## config.mk

```make
export PLATFORM = ihp-sg13g2
export DESIGN_NAME = cmd_change_fifo
export DESIGN_NICKNAME = d
export VERILOG_FILES = /design/src/rtl/cmd_change_fifo.sv
export SDC_FILE = /design/constraint.sdc
export NUM_CORES = 1
export LEC_CHECK = 0
export ABC_AREA = 1
export BUFFER_PORTS_ARGS = -buffer_cell sg13g2_buf_1
export CAP_MARGIN = 0
export CORE_MARGIN = 22
export CORE_UTILIZATION = 60
export DETAILED_ROUTE_END_ITERATION = 7
export PLACE_DENSITY = 0.86
export SYNTH_ARGS = -nofsm -noshare
export SYNTH_HDL_FRONTEND = slang
export SYNTH_SLANG_ARGS = --single-unit
```

## constraint.sdc

```tcl
create_clock -name clk -period 4.3 [get_ports clk]
set_input_delay 0.645 -clock clk [delete_from_list [all_inputs] [get_ports clk]]
set_output_delay 0.645 -clock clk [all_outputs]
set_load 0.005 [all_outputs]
```

## src/rtl/cmd_change_fifo.sv

```systemverilog
// Purpose: detects level changes on the filtered command vector and queues {index, level} events.
// Latency: a change sampled at edge k reaches the FIFO head at edge k+1 at the earliest.
// Backpressure: ev_ready low stalls pops; a full FIFO stalls the serializer and changes wait as pending bits.
module cmd_change_fifo #(
    parameter int NUM_SIGNALS = 16,
    parameter int FIFO_DEPTH  = 8,
    localparam int IDX_WIDTH  = $clog2(NUM_SIGNALS),
    localparam int CNT_WIDTH  = $clog2(FIFO_DEPTH) + 1,
    localparam int PTR_WIDTH  = $clog2(FIFO_DEPTH)
) (
    input  logic                   clk,
    input  logic                   aclr_n,
    input  logic [NUM_SIGNALS-1:0] in,
    output logic [NUM_SIGNALS-1:0] state,
    output logic                   ev_valid,
    input  logic                   ev_ready,
    output logic [IDX_WIDTH-1:0]   ev_index,
    output logic                   ev_level,
    output logic [CNT_WIDTH-1:0]   count,
    output logic                   merged,
    input  logic                   clr_merged
);

    typedef struct packed {
        logic [IDX_WIDTH-1:0] index;
        logic                 level;
    } ev_t;

    logic [NUM_SIGNALS-1:0] prev_q, prev_d;
    logic [NUM_SIGNALS-1:0] pending_q, pending_d;
    logic                   init_q, init_d;
    logic                   merged_q, merged_d;
    logic [CNT_WIDTH-1:0]   count_q, count_d;
    logic [PTR_WIDTH-1:0]   wr_ptr_q, wr_ptr_d;
    logic [PTR_WIDTH-1:0]   rd_ptr_q, rd_ptr_d;
    ev_t                    mem_q [FIFO_DEPTH];
    ev_t                    mem_d [FIFO_DEPTH];

    logic [NUM_SIGNALS-1:0] change;
    logic [NUM_SIGNALS-1:0] served;
    logic [IDX_WIDTH-1:0]   sel_idx;
    logic                   push;
    logic                   pop;

    always_comb begin
        change  = init_q ? '0 : (in ^ prev_q);
        sel_idx = '0;
        // Descending scan so the lowest set pending bit is the one left selected.
        for (int i = NUM_SIGNALS - 1; i >= 0; i--) begin
            if (pending_q[i]) sel_idx = IDX_WIDTH'(i);
        end
        push   = (|pending_q) && (count_q < CNT_WIDTH'(FIFO_DEPTH));
        pop    = (count_q != '0) && ev_ready;
        served = push ? (NUM_SIGNALS'(1) << sel_idx) : '0;

        prev_d    = in;
        init_d    = 1'b0;
        pending_d = (pending_q & ~served) | change;
        if (|(change & pending_q & ~served)) merged_d = 1'b1;
        else if (clr_merged)                 merged_d = 1'b0;
        else                                 merged_d = merged_q;

        mem_d = mem_q;
        if (push) mem_d[wr_ptr_q] = '{index: sel_idx, level: prev_q[sel_idx]};
        wr_ptr_d = wr_ptr_q + PTR_WIDTH'(push);
        rd_ptr_d = rd_ptr_q + PTR_WIDTH'(pop);
        count_d  = count_q + CNT_WIDTH'(push) - CNT_WIDTH'(pop);
    end

    always_ff @(posedge clk) begin
        if (!aclr_n) begin
            prev_q    <= '0;
            pending_q <= '0;
            init_q    <= 1'b1;
            merged_q  <= 1'b0;
            count_q   <= '0;
            wr_ptr_q  <= '0;
            rd_ptr_q  <= '0;
            for (int i = 0; i < FIFO_DEPTH; i++) mem_q[i] <= '0;
        end else begin
            prev_q    <= prev_d;
            pending_q <= pending_d;
            init_q    <= init_d;
            merged_q  <= merged_d;
            count_q   <= count_d;
            wr_ptr_q  <= wr_ptr_d;
            rd_ptr_q  <= rd_ptr_d;
            for (int i = 0; i < FIFO_DEPTH; i++) mem_q[i] <= mem_d[i];
        end
    end

    assign state    = prev_q;
    assign ev_valid = (count_q != '0);
    assign ev_index = mem_q[rd_ptr_q].index;
    assign ev_level = mem_q[rd_ptr_q].level;
    assign count    = count_q;
    assign merged   = merged_q;

endmodule

```

==> results of run 1 <==
==> cells by family (layout without fill, tap and decap cells) <==
logic type,after synthesis,count (layout),share of synthesized area
AOI/OAI and AO/OA,156,156,0.172
xor gates and xnor gates,3,3,0.00520
buffers and inverters,104,185,0.0780
DFF,84,84,0.492
muxes,4,4,0.00867
other,1,84,0.000867
and+or+nand+nor,233,233,0.244
==> layout by cell type (no fill, tap or decap), types with 16 or more instances in the layout <==
cell,Yosys,layout
dfrbpq_1,84,84
inv_1,70,82
buf_8,1,16
nor2_1,47,47
buf_1,24,80
nand2_1,74,74
a21oi_1,72,72
tiehi,1,84
o21ai_1,78,78
nand3_1,27,27
==> state kept, by name, indices dropped and copies added, names as in the netlist <==
register / cells
state: 16
init_q: 1
pending_q: 16
count: 4
wr_ptr_q: 3
rd_ptr_q: 3
merged: 1
mem_q: 40
==> power by group <==
| part | switching, mW | total (mW) | internal (mW) |
|---|---|---|---|
| combinational | 0.208 | 0.318 | 0.110 |
| sequential | 0.0339 | 1.17 | 1.14 |
| clock | 0.208 | 0.497 | 0.289 |
==> stage by stage <==
step	hold WS (ns)	util	power, mW	cell area [sq um]	instances
3_5_place_dp	0.314	0.677	1.50	9330	720
4_1_cts	0.325	0.710	1.99	9790	749
2_1_floorplan	0.290	-	1.40	8970	668
5_1_grt	0.349	0.710	2.07	9790	749
6_report	0.325	0.710	1.99	9790	749
3_3_place_gp	0.304	0.677	1.48	9330	720
==> worst max-delay path by stage <==
stage                                        start             endpoint
after floorplan             rd_ptr_q[2]$_SDFF_PN0_          ev_index[2]
after global placement    pending_q[14]$_SDFF_PN0_  merged$_SDFFE_PN0P_
after detailed placement  pending_q[14]$_SDFF_PN0_  merged$_SDFFE_PN0P_
after CTS                   rd_ptr_q[2]$_SDFF_PN0_          ev_index[1]
after global routing        rd_ptr_q[2]$_SDFF_PN0_          ev_index[1]
final                       rd_ptr_q[2]$_SDFF_PN0_          ev_index[1]
==> layout make-up <==
cell class / count / area (sq um) / share of cell area
Inverter: 76 / 428 / 0.0438
Multi-Input combinational cell: 396 / 3600 / 0.367
Sequential cell: 84 / 4120 / 0.420
Clock inverter: 12 / 65.3 / 0.00667
Clock buffer: 17 / 392 / 0.0400
Timing Repair Buffer: 80 / 581 / 0.0593
Tie cell: 84 / 610 / 0.0623
==> worst register-to-register path, stage delays in order, from the launching register on <==
cell and delay, ns:
dfrbpq_1 0.21, inv_2 0.04, nand2_2 0.04, nand2_2 0.03
nand2_2 0.05, nand2_2 0.03, nand2_2 0.04, nand2_1 0.04
nand2_2 0.07, nand2_2 0.04, nand2_2 0.05, nand2_2 0.03
nand2_2 0.06, nand2_2 0.04, nand2_2 0.13, nand2_2 0.07
nand2_2 0.09, nor2_2 0.19, nand3_1 0.14, nand3_1 0.06
nand2_1 0.09, nor2_1 0.11, nor2b_2 0.12, nor2b_1 0.03
==> routing by layer <==
layer   share of wire  wire length (um)  up-vias
Metal2           0.54              8700     1921
Metal5         0.0011                18        -
Metal1              -                 -     2218
Metal4          0.063              1010        2
Metal3           0.40              6410      156
==> flow_metrics.py, run 1 <==
metrics = {
    "power_and_ir_drop": {
        "p_leak_nw": 292,
        "irDropWorstVdd_uv": 2320,
        "p_per_area_mw_per_mm2": 203,
    },
    "worst_setup_path": {
        "crit_path_cell_trace": "inv_1 -> buf_1 -> buf_1 -> a21oi_1 -> o21ai_1 -> o21ai_1 -> mux2_1 -> buf_1",
        "crit_top_cell": "buf_1",
        "cp.arrival_ns": 1.49,
        "reg2reg_to": "merged$_SDFFE_PN0P_",
        "critPathMaxStageDelay_ns": 0.20,
        "setup.worst_path.class": "reg2out",
        "endpoint_kind": "output port",
        "path_depth": 8,
        "crit_slowest_cell": "buf_1",
        "r2r_slack_ns": 2.38,
        "crit_fanout": 8,
        "crit_buf_inv": 4,
        "critical-path-top-delay-family": "buffers and inverters",
        "reg2reg_from": "pending_q[14]$_SDFF_PN0_",
        "crit_path_start_kind": "register",
        "timing.reg2reg.worst_path_depth": 23,
        "cp.required_ns": 3.65,
    },
    "floorplanning": {
        "num_rows": 31,
        "core_area_sq_mm": 0.0138,
        "start_util": 0.608,
        "die_w_um": 162,
        "die-height_um": 162,
        "boundaryPins": 47,
        "die_area_sq_mm": 0.0263,
        "well_tap_count": 0,
    },
    "hold_path": {
        "holdPathEnd": "wr_ptr_q[0]$_SDFF_PN0_",
        "hold_path_class": "reg2reg",
        "hold-path-cell-count": 2,
        "hp-start": "wr_ptr_q[0]$_SDFF_PN0_",
    },
    "placed_design": {
        "place_congestion": 0.521,
        "hpwl_um": 12700,
        "dp_slack_ns": 2.44,
        "io_buffers": 46,
    },
    "timing": {
        "max_freq_ghz": 0.469,
        "fin_tns_setup_ns": 0,
        "relSlewSlack": 0.899,
        "fin_crit_sh": 0.495,
        "rsz0062_at_grt": "no",
        "drv_fanout": 1,
        "min_period_ns": 2.13,
        "timing.final.ws_setup_ns": 2.17,
        "worst_pin_slew_ns": 0.253,
        "drv_slew": 0,
        "finalHoldViolations": 0,
        "finClkSkew_ns": 0.00430,
        "setup_viol": 0,
    },
    "global_route": {
        "globalRouteTotalUtil": 0.0874,
        "gr-usage-metal3": 0.122,
        "grt_pass1_vias": 4240,
        "grt_overflow": 0,
        "grt_pass1_wl_um": 26200,
        "grt-busiest-layer": "Metal2",
        "grt_max_degree": 17,
        "antenna_found_initial": 0,
        "grt_use_metal4": 0.00663,
        "use_metal2": 0.236,
    },
    "clock_tree": {
        "hold_buffers": 0,
        "cts_made_buffers": 17,
        "cts_setup_buffers": 0,
        "htree_levels": 4,
        "clk_pin_slew_ns": 0.04,
        "cts_buffer_depth": 2,
        "cts_resized": 0,
        "root_buffer": "buf_4",
        "clk_latency_ns": 0.34,
        "cts_tree": "built",
        "clock_sinks": 84,
    },
    "drt": {
        "routedWlPerCell_um": 21.6,
        "antenna_left": 0,
        "drc": 0,
        "drtIter0Drc": 307,
        "dr.pass1.iters": 5,
        "totalWireLength_um": 16100,
        "vias": 4297,
        "via_per_inst": 5.74,
    },
    "cells_and_area": {
        "diodes": 0,
        "syn_to_final_growth_pct": 16.9,
        "fillers": 692,
        "fin_nets": 759,
        "drive_above_1_share": 0.0828,
    },
    "synthesis": {
        "yosys.area.top_type": "dfrbpq_1",
        "synth_top_area_share": 0.492,
        "synthFlopType": "dfrbpq_1",
        "syn_inst": 585,
        "synthTopCellsByCount": "84 x dfrbpq_1, 78 x o21ai_1, 74 x nand2_1",
        "yosys_warnings": 1,
        "ys_top_cells_by_area": "dfrbpq_1 49%, o21ai_1 8.5%, a21oi_1 7.8%",
        "seq_area_frac_synth": 0.492,
        "yosys.cell_count.top_type": "dfrbpq_1",
        "synth.avg_cell_area_sq_um": 14.3,
        "synth-seq-cells": 84,
        "yosysUniqueCellTypes": 30,
        "synth_area_sq_mm": 0.00837,
    },
    "job": {
        "drv_cap": 0,
    },
    "outcome": {
        "violations": "max-fanout violations",
        "status": "finished, violations left",
    },
}
No activity file was read; power rests on OpenSTA's default activity.
==> inputs of run 2 (changes only) <==
Settings changed: CORE_UTILIZATION 60 to 59, PLACE_DENSITY 0.86 to 0.85.
Clock period 4.3 ns to 2.1 ns, I/O delays scaled along.
==> flow_metrics.py, run 2 (same netlist as run 1, synthesis figures left out) <==
metrics = {
    "timing": {
        "min_period_ns": 1.89,
        "fin_tns_setup_ns": 0,
        "finalHoldViolations": 0,
        "relSlewSlack": 0.840,
        "fin_crit_sh": 0.899,
        "worst_pin_slew_ns": 0.401,
        "drv_slew": 0,
        "timing.final.ws_setup_ns": 0.213,
        "rsz0062_at_grt": "no",
        "setup_viol": 0,
        "max_freq_ghz": 0.530,
        "drv_fanout": 1,
        "finClkSkew_ns": 0.00682,
    },
    "power_and_ir_drop": {
        "p_clk_frac": 0.250,
        "internal_power_mw": 3.15,
        "irDropWorstVdd_uv": 7060,
        "p_per_area_mw_per_mm2": 414,
        "swShare": 0.225,
        "combPwrFrac": 0.159,
        "power_switching_mw": 0.913,
        "p_leak_nw": 306,
        "power_frac_seq": 0.591,
    },
    "cells_and_area": {
        "final_area_sq_mm": 0.00980,
        "fin_nets": 761,
        "largest_reg_flops": 40,
        "drive_above_1_share": 0.0826,
        "regMostFlops": "mem_q",
        "syn_to_final_growth_pct": 17.1,
        "diodes": 0,
        "layout_common_cells": "84 x dfrbpq_1, 84 x tiehi, 82 x inv_1, 82 x buf_1, 78 x o21ai_1",
    },
    "drt": {
        "antenna_left": 0,
        "vias": 4195,
        "via_per_inst": 5.59,
        "totalWireLength_um": 15600,
        "drtIter0Drc": 260,
        "dr.pass1.iters": 4,
        "routedWlPerCell_um": 20.8,
        "drc": 0,
    },
    "worst_setup_path": {
        "crit_fanout": 8,
        "reg2reg_to": "merged$_SDFFE_PN0P_",
        "cp.arrival_ns": 2.11,
        "reg2reg_from": "pending_q[14]$_SDFF_PN0_",
        "timing.reg2reg.worst_path_depth": 23,
        "r2r_slack_ns": 0.21,
        "crit_path_start_kind": "register",
        "setup.worst_path.class": "reg2reg",
        "endpoint_kind": "register",
        "cp.required_ns": 2.32,
    },
    "clock_tree": {
        "clk_pin_slew_ns": 0.03,
        "cts_buffer_depth": 2,
        "hold_buffers": 0,
        "cts_setup_buffers": 0,
        "clock_sinks": 84,
        "htree_levels": 4,
        "root_buffer": "buf_4",
        "cts_tree": "built",
        "cts_made_buffers": 17,
        "cts_resized": 0,
        "clk_latency_ns": 0.34,
    },
    "floorplanning": {
        "well_tap_count": 0,
        "start_util": 0.600,
        "num_rows": 31,
        "core_area_sq_mm": 0.0139,
        "die-height_um": 163,
        "die_w_um": 163,
        "die_area_sq_mm": 0.0266,
        "boundaryPins": 47,
    },
    "placed_design": {
        "io_buffers": 46,
        "place_congestion": 0.516,
        "hpwl_um": 12300,
        "dp_slack_ns": 0.243,
        "placed_cell_area_sq_mm": 0.00934,
    },
    "global_route": {
        "grt_pass1_vias": 4152,
        "grt_pass1_wl_um": 25100,
        "grt_max_degree": 17,
        "globalRouteTotalUtil": 0.0828,
        "grt_overflow": 0,
        "antenna_found_initial": 0,
    },
    "outcome": {
        "violations": "max-fanout violations",
        "status": "finished, violations left",
    },
    "job": {
        "drv_cap": 0,
    },
    "hold_path": {
        "hp-start": "in[14]",
        "hold_path_class": "in2reg",
        "holdPathEnd": "state[14]$_SDFF_PN0_",
        "hold-path-cell-count": 3,
    },
}
## run 2: final cells by class
cell class,instances,area [sq um]
inverter,76,428
clock buffer,17,392
tie,84,610
clock inverter,12,65.3
sequential,84,4120
fill,686,4150
multi-input combinational,396,3600
timing repair buffer,82,595
## run 2: through the flow
stage	hold WS (ns)	instances	total power, mW	util
floorplan	0.290	668	2.86	-
global placement	0.305	722	3.03	0.670
detailed placement	0.307	722	3.06	0.670
CTS	0.129	751	4.08	0.703
global route	0.117	751	4.23	0.703
finish	0.142	751	4.06	0.703
## run 2: critical path: stages (launching register included)
cell      delay (ns)
dfrbpq_1        0.21
inv_2           0.04
nand2_2         0.05
nand2_2         0.03
nand2_2         0.04
nand2_2         0.03
nand2_2         0.04
nand2_1         0.05
nand2_2         0.05
nand2_2         0.03
nand2_2         0.04
nand2_2         0.03
nand2_2         0.06
nand2_2         0.04
nand2_2         0.12
nand2_2         0.07
nand2_2         0.09
nor2_2          0.18
nand3_1         0.15
nand3_1         0.07
nand2_1         0.08
nor2_1          0.10
nor2b_2         0.13
nor2b_1         0.03
## run 2: how the worst max path moves through the flow
stage | start | to | cells after the start
3_3_place_gp | pending_q[14]$_SDFF_PN0_ | merged$_SDFFE_PN0P_ | 23
4_1_cts | pending_q[14]$_SDFF_PN0_ | merged$_SDFFE_PN0P_ | 23
6_report | pending_q[14]$_SDFF_PN0_ | merged$_SDFFE_PN0P_ | 23
3_5_place_dp | pending_q[14]$_SDFF_PN0_ | merged$_SDFFE_PN0P_ | 23
5_1_grt | pending_q[14]$_SDFF_PN0_ | merged$_SDFFE_PN0P_ | 24
2_1_floorplan | pending_q[14]$_SDFF_PN0_ | mem_q[5]$_SDFFE_PN0P_ | 23
## run 2: power groups by stage
stage          clock network [mW]  registers (mW)  logic, mW
3_5_place_dp                    0            2.42      0.639
5_1_grt                      1.10            2.41      0.730
3_3_place_gp                    0            2.41      0.615
4_1_cts                      1.04            2.40      0.643
2_1_floorplan                   0            2.39      0.467
6_report                     1.02            2.40      0.646
## run 2: routing by layer
| metal | global-route usage | part of all wire | wire length [um] | vias to the layer above |
|---|---|---|---|---|
| Metal1 | - | - | - | 2212 |
| Metal3 | 0.121 | 0.40 | 6300 | 161 |
| Metal2 | 0.222 | 0.54 | 8410 | 1822 |
| Metal5 | 0 | 0 | 0 | - |
| Metal4 | 0 | 0.057 | 896 | 0 |
==> inputs of run 3 (changes only) <==
Settings changed: ABC_AREA 1 to not set, CORE_UTILIZATION 59 to 54, PLACE_DENSITY 0.85 to 0.81.
Clock period 2.1 ns to 1.6 ns, I/O delays scaled along.
==> flow_metrics.py, run 3 <==
metrics = {
    "synthesis": {
        "syn_inst": 511,
        "yosys_warnings": 1,
        "synth.avg_cell_area_sq_um": 17.1,
        "synthFlopType": "dfrbpq_1",
        "yosys.cell_count.top_type": "dfrbpq_1",
        "ys_top_cells_by_area": "dfrbpq_1 47%, mux4_1 4.8%, nor2_1 4.6%",
        "synth_top_area_share": 0.470,
        "yosysUniqueCellTypes": 37,
        "synthTopCellsByCount": "84 x dfrbpq_1, 55 x nor2_1, 41 x a21oi_1",
        "seq_area_frac_synth": 0.470,
        "synth-seq-cells": 84,
        "yosys.area.top_type": "dfrbpq_1",
        "synth_area_sq_mm": 0.00876,
    },
    "timing": {
        "relSlewSlack": 0.908,
        "timing.final.ws_setup_ns": -0.0826,
        "fin_crit_sh": 1.05,
        "fin_tns_setup_ns": -0.475,
        "min_period_ns": 1.68,
        "rsz0062_at_grt": "yes",
        "setup_viol": 9,
        "fin_worst_hold_slack_ns": 0.0716,
        "drv_fanout": 1,
        "drv_slew": 0,
        "finClkSkew_ns": 0.00550,
        "finalHoldViolations": 0,
        "max_freq_ghz": 0.594,
        "worst_pin_slew_ns": 0.231,
    },
    "placed_design": {
        "io_buffers": 46,
        "hpwl_um": 13500,
        "place_congestion": 0.521,
    },
    "power_and_ir_drop": {
        "p_total_mw": 5.49,
        "p_per_area_mw_per_mm2": 529,
        "irDropWorstVdd_uv": 5670,
        "p_leak_nw": 399,
    },
    "cells_and_area": {
        "regMostFlops": "mem_q",
        "register_area_sq_mm": 0.00413,
        "diodes": 0,
        "fin_nets": 719,
        "drive_above_1_share": 0.102,
        "multi_input_area_sq_mm": 0.00406,
        "fillers": 780,
        "layout_common_cells": "107 x buf_1, 84 x tiehi, 75 x dfrbpq_1",
        "utilization": 0.654,
        "syn_to_final_growth_pct": 18.5,
        "final_common_cell": "buf_1",
        "largest_reg_flops": 40,
    },
    "drt": {
        "antenna_left": 0,
        "totalWireLength_um": 17400,
        "routedWlPerCell_um": 24.5,
        "dr.pass1.iters": 5,
        "drtIter0Drc": 267,
        "vias": 4155,
        "via_per_inst": 5.86,
        "drc": 0,
    },
    "global_route": {
        "antenna_found_initial": 0,
        "grt_overflow": 0,
        "grt_pass1_vias": 4326,
        "globalRouteTotalUtil": 0.0841,
        "grt_pass1_wl_um": 27700,
        "grt_max_degree": 17,
    },
    "worst_setup_path": {
        "cp.arrival_ns": 1.90,
        "crit_fanout": 6,
        "endpoint_kind": "register",
        "cp.required_ns": 1.82,
        "setup.worst_path.class": "reg2reg",
        "crit_path_start_kind": "register",
    },
    "clock_tree": {
        "root_buffer": "buf_4",
        "clk_latency_ns": 0.34,
        "hold_buffers": 0,
        "clk_pin_slew_ns": 0.03,
        "htree_levels": 4,
        "cts_tree": "built",
        "cts_made_buffers": 17,
        "clock_sinks": 84,
        "cts_buffer_depth": 2,
    },
    "outcome": {
        "violations": "max-fanout violations, negative setup slack",
        "status": "finished, violations left",
    },
    "floorplanning": {
        "start_util": 0.552,
        "die_w_um": 171,
        "core_area_sq_mm": 0.0159,
        "die-height_um": 171,
        "num_rows": 33,
        "well_tap_count": 0,
        "boundaryPins": 47,
        "die_area_sq_mm": 0.0294,
    },
    "hold_path": {
        "hold_path_class": "in2reg",
    },
    "job": {
        "drv_cap": 0,
    },
}
run 3: changes by cell type in the layout (fill, tap and decap cells not counted), moves of 19 or more:
cell      change
nand2_1      -41
buf_1        +25
and2_1       +37
o21ai_1      -49
nand2b_1     +19
a21oi_1      -33
inv_1        -62
run 3: kinds of logic after synthesis:
family | share of synthesized area
other | 0.000828
AO/OA/AOI/OAI | 0.101
multiplexers | 0.0768
flip-flops | 0.470
buffers and inverters | 0.0723
AND/OR/NAND/NOR | 0.242
XOR/XNOR | 0.0381
run 3: cell type report:
class | instances | share of cell area
Sequential cell | 84 | 0.398
Multi-Input combinational cell | 372 | 0.391
Clock buffer | 17 | 0.0377
Timing Repair Buffer | 131 | 0.103
Clock inverter | 12 | 0.00629
Tie cell | 84 | 0.0587
Inverter | 9 | 0.00489
run 3: where the power goes:
part           internal [mW]  switching (mW)  total, mW
combinational          0.496           0.520       1.02
clock                  0.777           0.581       1.36
sequential              3.02          0.0897       3.11
run 3: critical path, cell delays in order (launching register included):
cell,delay (ns)
dfrbpq_2,0.19
buf_2,0.08
nor2b_2,0.08
nor3_2,0.05
a221oi_1,0.21
buf_8,0.14
mux2_1,0.16
a221oi_1,0.17
mux4_1,0.28
nand2b_2,0.13
a21oi_2,0.06
run 3: repair_timing:
action,CTS,global route
pin swaps,7,18
setup buffers,1,4
endpoints found under the setup margin,9,41
resized for setup,10,18
run 3: worst paths after layout:
kind	cells past startpoint	startpoint	endpoint	slack, ns
max	10	pending_q[5]$_SDFF_PN0_	mem_q[15]$_SDFFE_PN0P_	-0.08
min	2	in[15]	state[15]$_SDFF_PN0_	0.07
max reg2reg	10	pending_q[5]$_SDFF_PN0_	mem_q[15]$_SDFFE_PN0P_	-0.08
min reg2reg	2	mem_q[25]$_SDFFE_PN0P_	mem_q[25]$_SDFFE_PN0P_	0.31
run 3: layer usage:
layer / vias to the layer above / track usage / routed length, um
Metal5: - / 0 / 43
Metal4: 6 / 0.00254 / 885
Metal3: 170 / 0.133 / 7640
Metal2: 1840 / 0.210 / 8810
Metal1: 2139 / - / -
run 3: per-stage QoR:
stage	cell area [sq um]	cells	worst slack, ns
finish	10400	709	-0.0826
detailed placement	9780	675	-0.0866
CTS	10300	705	-0.0509
floorplan	9370	594	0.0544
global route	10400	709	-0.167
global placement	9780	675	0.0109
